## src/rtl/spi_ram_ctrl.sv

```systemverilog
// Command decoder and RAM owner behind the SPI slave: write/read address registers, sticky error flag.
// Optional build macro SPI_RAM_AUTO_INC_EN enables address auto-increment after data commands.
module spi_ram_ctrl #(
    parameter int MEM_DEPTH = 256,
    parameter int ADDR_SIZE = 8
) (
    input  logic       clk,
    input  logic       rst_n,
    input  logic [9:0] din,
    input  logic       rx_valid,
    input  logic       err_clr,
    output logic [7:0] dout,
    output logic       tx_valid,
    output logic       cmd_err
);

    // state | meaning
    // IDLE  | no read in flight, tx_valid low
    // FETCH | one cycle: capture mem[rd_addr] into dout
    // HOLD  | dout valid, tx_valid high until the next accepted command
    typedef enum logic [1:0] {IDLE, FETCH, HOLD} state_t;

    localparam int IDX_W = (MEM_DEPTH > 1) ? $clog2(MEM_DEPTH) : 1;

    state_t                 state_q, state_d;
    logic                   rx_valid_q;
    logic [ADDR_SIZE-1:0]   wr_addr_q, wr_addr_d;
    logic [ADDR_SIZE-1:0]   rd_addr_q, rd_addr_d;
    logic                   wr_addr_ok_q, wr_addr_ok_d;
    logic                   rd_addr_ok_q, rd_addr_ok_d;
    logic                   cmd_err_q, cmd_err_d;
    logic [7:0]             dout_q, dout_d;
    logic [7:0]             mem [MEM_DEPTH];

    logic                   accept;
    logic [1:0]             opcode;
    logic [7:0]             payload;
    logic                   addr_in_range;
    logic                   mem_we;
    logic                   err_set;

    assign accept        = rx_valid & ~rx_valid_q;
    assign opcode        = din[9:8];
    assign payload       = din[7:0];
    assign addr_in_range = (32'(payload) < MEM_DEPTH);

`ifdef SPI_RAM_AUTO_INC_EN
    function automatic logic [ADDR_SIZE-1:0] next_addr(input logic [ADDR_SIZE-1:0] a);
        return (a == ADDR_SIZE'(MEM_DEPTH - 1)) ? '0 : a + 1'b1;
    endfunction
`endif

    always_comb begin
        state_d      = state_q;
        wr_addr_d    = wr_addr_q;
        rd_addr_d    = rd_addr_q;
        wr_addr_ok_d = wr_addr_ok_q;
        rd_addr_ok_d = rd_addr_ok_q;
        dout_d       = dout_q;
        mem_we       = 1'b0;
        err_set      = 1'b0;

        case (state_q)
            FETCH: begin
                dout_d  = mem[rd_addr_q[IDX_W-1:0]];
                state_d = HOLD;
`ifdef SPI_RAM_AUTO_INC_EN
                rd_addr_d = next_addr(rd_addr_q);
`endif
            end
            HOLD: begin
                if (accept) begin
                    state_d = IDLE;
                end
            end
            default: ;
        endcase

        // Command decode; a read-data accept overrides the HOLD->IDLE exit above.
        if (accept) begin
            case (opcode)
                2'b00: begin
                    if (addr_in_range) begin
                        wr_addr_d    = ADDR_SIZE'(payload);
                        wr_addr_ok_d = 1'b1;
                    end else begin
                        err_set = 1'b1;
                    end
                end
                2'b01: begin
                    if (wr_addr_ok_q) begin
                        mem_we = 1'b1;
`ifdef SPI_RAM_AUTO_INC_EN
                        wr_addr_d = next_addr(wr_addr_q);
`endif
                    end else begin
                        err_set = 1'b1;
                    end
                end
                2'b10: begin
                    if (addr_in_range) begin
                        rd_addr_d    = ADDR_SIZE'(payload);
                        rd_addr_ok_d = 1'b1;
                    end else begin
                        err_set = 1'b1;
                    end
                end
                default: begin
                    if (rd_addr_ok_q) begin
                        state_d = FETCH;
                    end else begin
                        err_set = 1'b1;
                    end
                end
            endcase
        end

        cmd_err_d = err_set | (cmd_err_q & ~err_clr);
    end

    always_ff @(posedge clk or negedge rst_n) begin
        if (!rst_n) begin
            state_q      <= IDLE;
            rx_valid_q   <= 1'b0;
            wr_addr_q    <= '0;
            rd_addr_q    <= '0;
            wr_addr_ok_q <= 1'b0;
            rd_addr_ok_q <= 1'b0;
            cmd_err_q    <= 1'b0;
            dout_q       <= 8'h00;
        end else begin
            state_q      <= state_d;
            rx_valid_q   <= rx_valid;
            wr_addr_q    <= wr_addr_d;
            rd_addr_q    <= rd_addr_d;
            wr_addr_ok_q <= wr_addr_ok_d;
            rd_addr_ok_q <= rd_addr_ok_d;
            cmd_err_q    <= cmd_err_d;
            dout_q       <= dout_d;
        end
    end

    // RAM contents deliberately survive reset.
    always_ff @(posedge clk) begin
        if (mem_we) begin
            mem[wr_addr_q[IDX_W-1:0]] <= payload;
        end
    end

    assign dout     = dout_q;
    assign tx_valid = (state_q == HOLD);
    assign cmd_err  = cmd_err_q;

endmodule

```

## config.mk

```make
export PLATFORM = asap7
export DESIGN_NAME = spi_ram_ctrl
export DESIGN_NICKNAME = d
export VERILOG_FILES = /design/src/rtl/spi_ram_ctrl.sv
export SDC_FILE = /design/constraint.sdc
export NUM_CORES = 2
export LEC_CHECK = 0
export BUFFER_PORTS_ARGS = -buffer_cell BUFx3_ASAP7_75t_R
export CAP_MARGIN = 15
export CORE_MARGIN = 1
export CORE_UTILIZATION = 58
export CORNER = BC
export DETAILED_ROUTE_END_ITERATION = 6
export PLACE_DENSITY_LB_ADDON = 0.12
export REMOVE_ABC_BUFFERS = 1
export SYNTH_ARGS = -nofsm -noshare
export SYNTH_HDL_FRONTEND = slang
export SYNTH_SLANG_ARGS = --single-unit
```

## constraint.sdc

```tcl
# times in ps, capacitances in fF
create_clock -name clk -period 770 [get_ports clk]
set_input_delay 0 -clock clk [delete_from_list [all_inputs] [get_ports clk]]
set_output_delay 0 -clock clk [all_outputs]
set_load 3 [all_outputs]
```

==> results.ini <==
[outcome]
run_status=finished, violations left
violations=slew limit

[critical_path]
startpoint_type=flip-flop
arrival_ps=629
timing.setup.critical_path_class=flip-flop to flip-flop
cp-end-kind=flip-flop
cp_max_fo=88
required_ps=849

[layout]
n_fill_cell=11900
stdcell_area_um2=1410
finalNetCount=10100
post-route-util=0.587
drive_gt1_frac=0.178
area_growth_pct=0.419
antenna_cells=0

[clock_tree]
cts_setup_buffers=0
htree_levels=3
cts_root_buffer=BUFx16f
cts_buffers=105
cts_sinks=2078
path_clk_slew_ps=22
cts_tree=built
cts_buffer_depth=3
clk_latency_ps=91

[die]
fp.dieW_um=51.2
rows=181
fp.dieH_um=51.2
die_area_um2=2620
top_level_ports=24
initial_core_util=0.585
core-area_um2=2400

[power]
finalPower_w=0.0105
power_density_nw_per_um2=7410
max-vdd-ir-drop_v=0.00349
power.leakage_nw=910

[synth]
async_flop_share=0.0144
seq_area_frac_synth=0.433
synth_top_area_cell=DFFHQNx1
synthMostInstantiatedCell=AO21x1
yosys-top-cells-area=DFFHQNx1 (43%), AO21x1 (15%), NOR2x1 (13%)
syn-instance-count=10900
synth_ff_type=DFFHQNx1
synth_top_area_frac=0.425
synthTopCellsByCount=AO21x1 (2353), NOR2x1 (2071), DFFHQNx1 (2048)
synth.distinct_cells=40
netlist_area_um2=1400
ys_seq_elements=2078
ys_warn_count=1
postSynthAreaPerCell_um2=0.129

[sta]
finalSetupViolations=0
slew_viol_final=6
hold_slack_ps=13.6
worstMarginPinSlew_ps=324
final.period_utilization=0.714
timing.final.ws_setup_ps=220
fin_skew_ps=14.5
hold_violations=0
fin_crit_ps=550
slew_headroom=-0.0120
rsz0062_at_grt=false
fmax_mhz=1820

[global_routing]
grtUsageTotal=0.153
grt-ovfl-total=0
grt_pass1_vias=80200
grt_max_degree=196
grt_pass1_wl_um=49800

[placement]
dp_hpwl_um=19700
place_area_um2=1340
place_ws_ps=297
place.gp.congestion=0.587
port_buffers=23

[worst_hold_path]
hold_class=input pin to flip-flop

[route]
dr.pass1.iters=4
ant_nets=0
drc=0
drt_wl_total_um=34800
wl_per_cell_um=3.27
first_iter_violations=2578
vias=95200
viasPerCell=8.95

[job]
cap_violations=0

==> area by class of cell <==
class / instances / area [um2] / share of cell area
inverters: 449 / 19.9 / 0.0141
clock inverters: 30 / 3.08 / 0.00218
tie cells: 30 / 1.31 / 0.000931
repair buffers: 200 / 19.3 / 0.0137
well taps: 453 / 13.2 / 0.00937
flip-flops and latches: 2078 / 609 / 0.432
clock buffers: 164 / 55.9 / 0.0396
multi-input cells: 7241 / 689 / 0.489
==> logic make-up after synthesis <==
group                  Yosys count  synth area share
and+or+nand+nor               3669             0.230
AOI/OAI and AO/OA             3572             0.261
DFF                           2078             0.433
buffers and inverters         1601            0.0761
other                            1         0.0000311
==> critical path, stage by stage (launching register included) <==
cell	delay, ps
DFFASRHQNx1	43
BUFx6f	41
INVx11	32
BUFx16f	34
BUFx16f	38
BUFx6f	48
OA211x2	56
OR3x1	23
AOI21x1	13
OR3x1	27
AOI22x1	16
AO21x1	19
OA211x2	21
==> worst paths after layout <==
check                      depth (start not counted)  slack (ps)         start     endpoint
max                                               12         220  rd_addr_q[0]      dout[1]
min                                                6          14        din[7]  mem[207][7]
max reg2reg                                       12         220  rd_addr_q[0]      dout[1]
min reg2reg                                        2          46   mem[115][5]  mem[115][5]
max in group asynchronous                          9         706         rst_n      dout[3]
min in group asynchronous                          9          16         rst_n      cmd_err
==> what timing repair did <==
action | CTS | global route
hold buffers | 78 | 0
gates resized for setup | 0 | 0
hold endpoints to repair | 720 | 0
==> metal layers <==
layer	routed length [um]	up-vias	share of wire	GRT usage
M4	4330	383	0.12	0.0353
M3	16700	6587	0.48	0.313
M5	625	4	0.018	0.0192
M6	1	0	0.000029	0
M7	0	-	0	0
M1	-	35000	-	-
M2	13100	53300	0.38	0.380
==> state kept, by name (all words and copies together) (netlist names) <==
| name | flops |
|---|---|
| mem | 2048 |
| dout | 8 |
| rd_addr_q | 8 |
| wr_addr_q | 8 |
| state_q | 2 |
| cmd_err | 1 |
| rd_addr_ok_q | 1 |
| rx_valid_q | 1 |
| wr_addr_ok_q | 1 |
==> through the flow <==
stage / std cells / setup TNS [ps]
floorplan: 9798 / -53611
global placement: 10400 / 0
detailed placement: 10400 / 0
CTS: 10600 / 0
global route: 10600 / 0
finish: 10600 / 0
==> cell usage in the layout, fill, tap and decap left out, types with 12 or more instances in the layout <==
cell,n
AO21x1,2353
OA221x2,15
AO221x1,55
INVx1,444
AOI21x1,13
OA33x2,62
AOI211x1,193
BUFx24,106
AND3x1,227
OAI21x1,144
BUFx12,14
BUFx4f,18
BUFx16f,12
DFFHQNx1,2048
BUFx6f,34
OA21x2,25
OR2x2,332
OR4x1,92
OR3x1,41
AO32x1,20
TIEHIx1,30
BUFx3,77
NAND2x1,591
BUFx2,95
AND2x2,301
NOR2x1,2070
AO33x2,41
INVx3,18
OA211x2,635
DFFASRHQNx1,30
==> power breakdown <==
group / internal (W) / switching (W) / total, W
Sequential: 0.00429 / 0.000113 / 0.00441
Combinational: 0.00102 / 0.00134 / 0.00237
Clock: 0.00218 / 0.00150 / 0.00368
No activity file was read; power rests on OpenSTA's default activity.
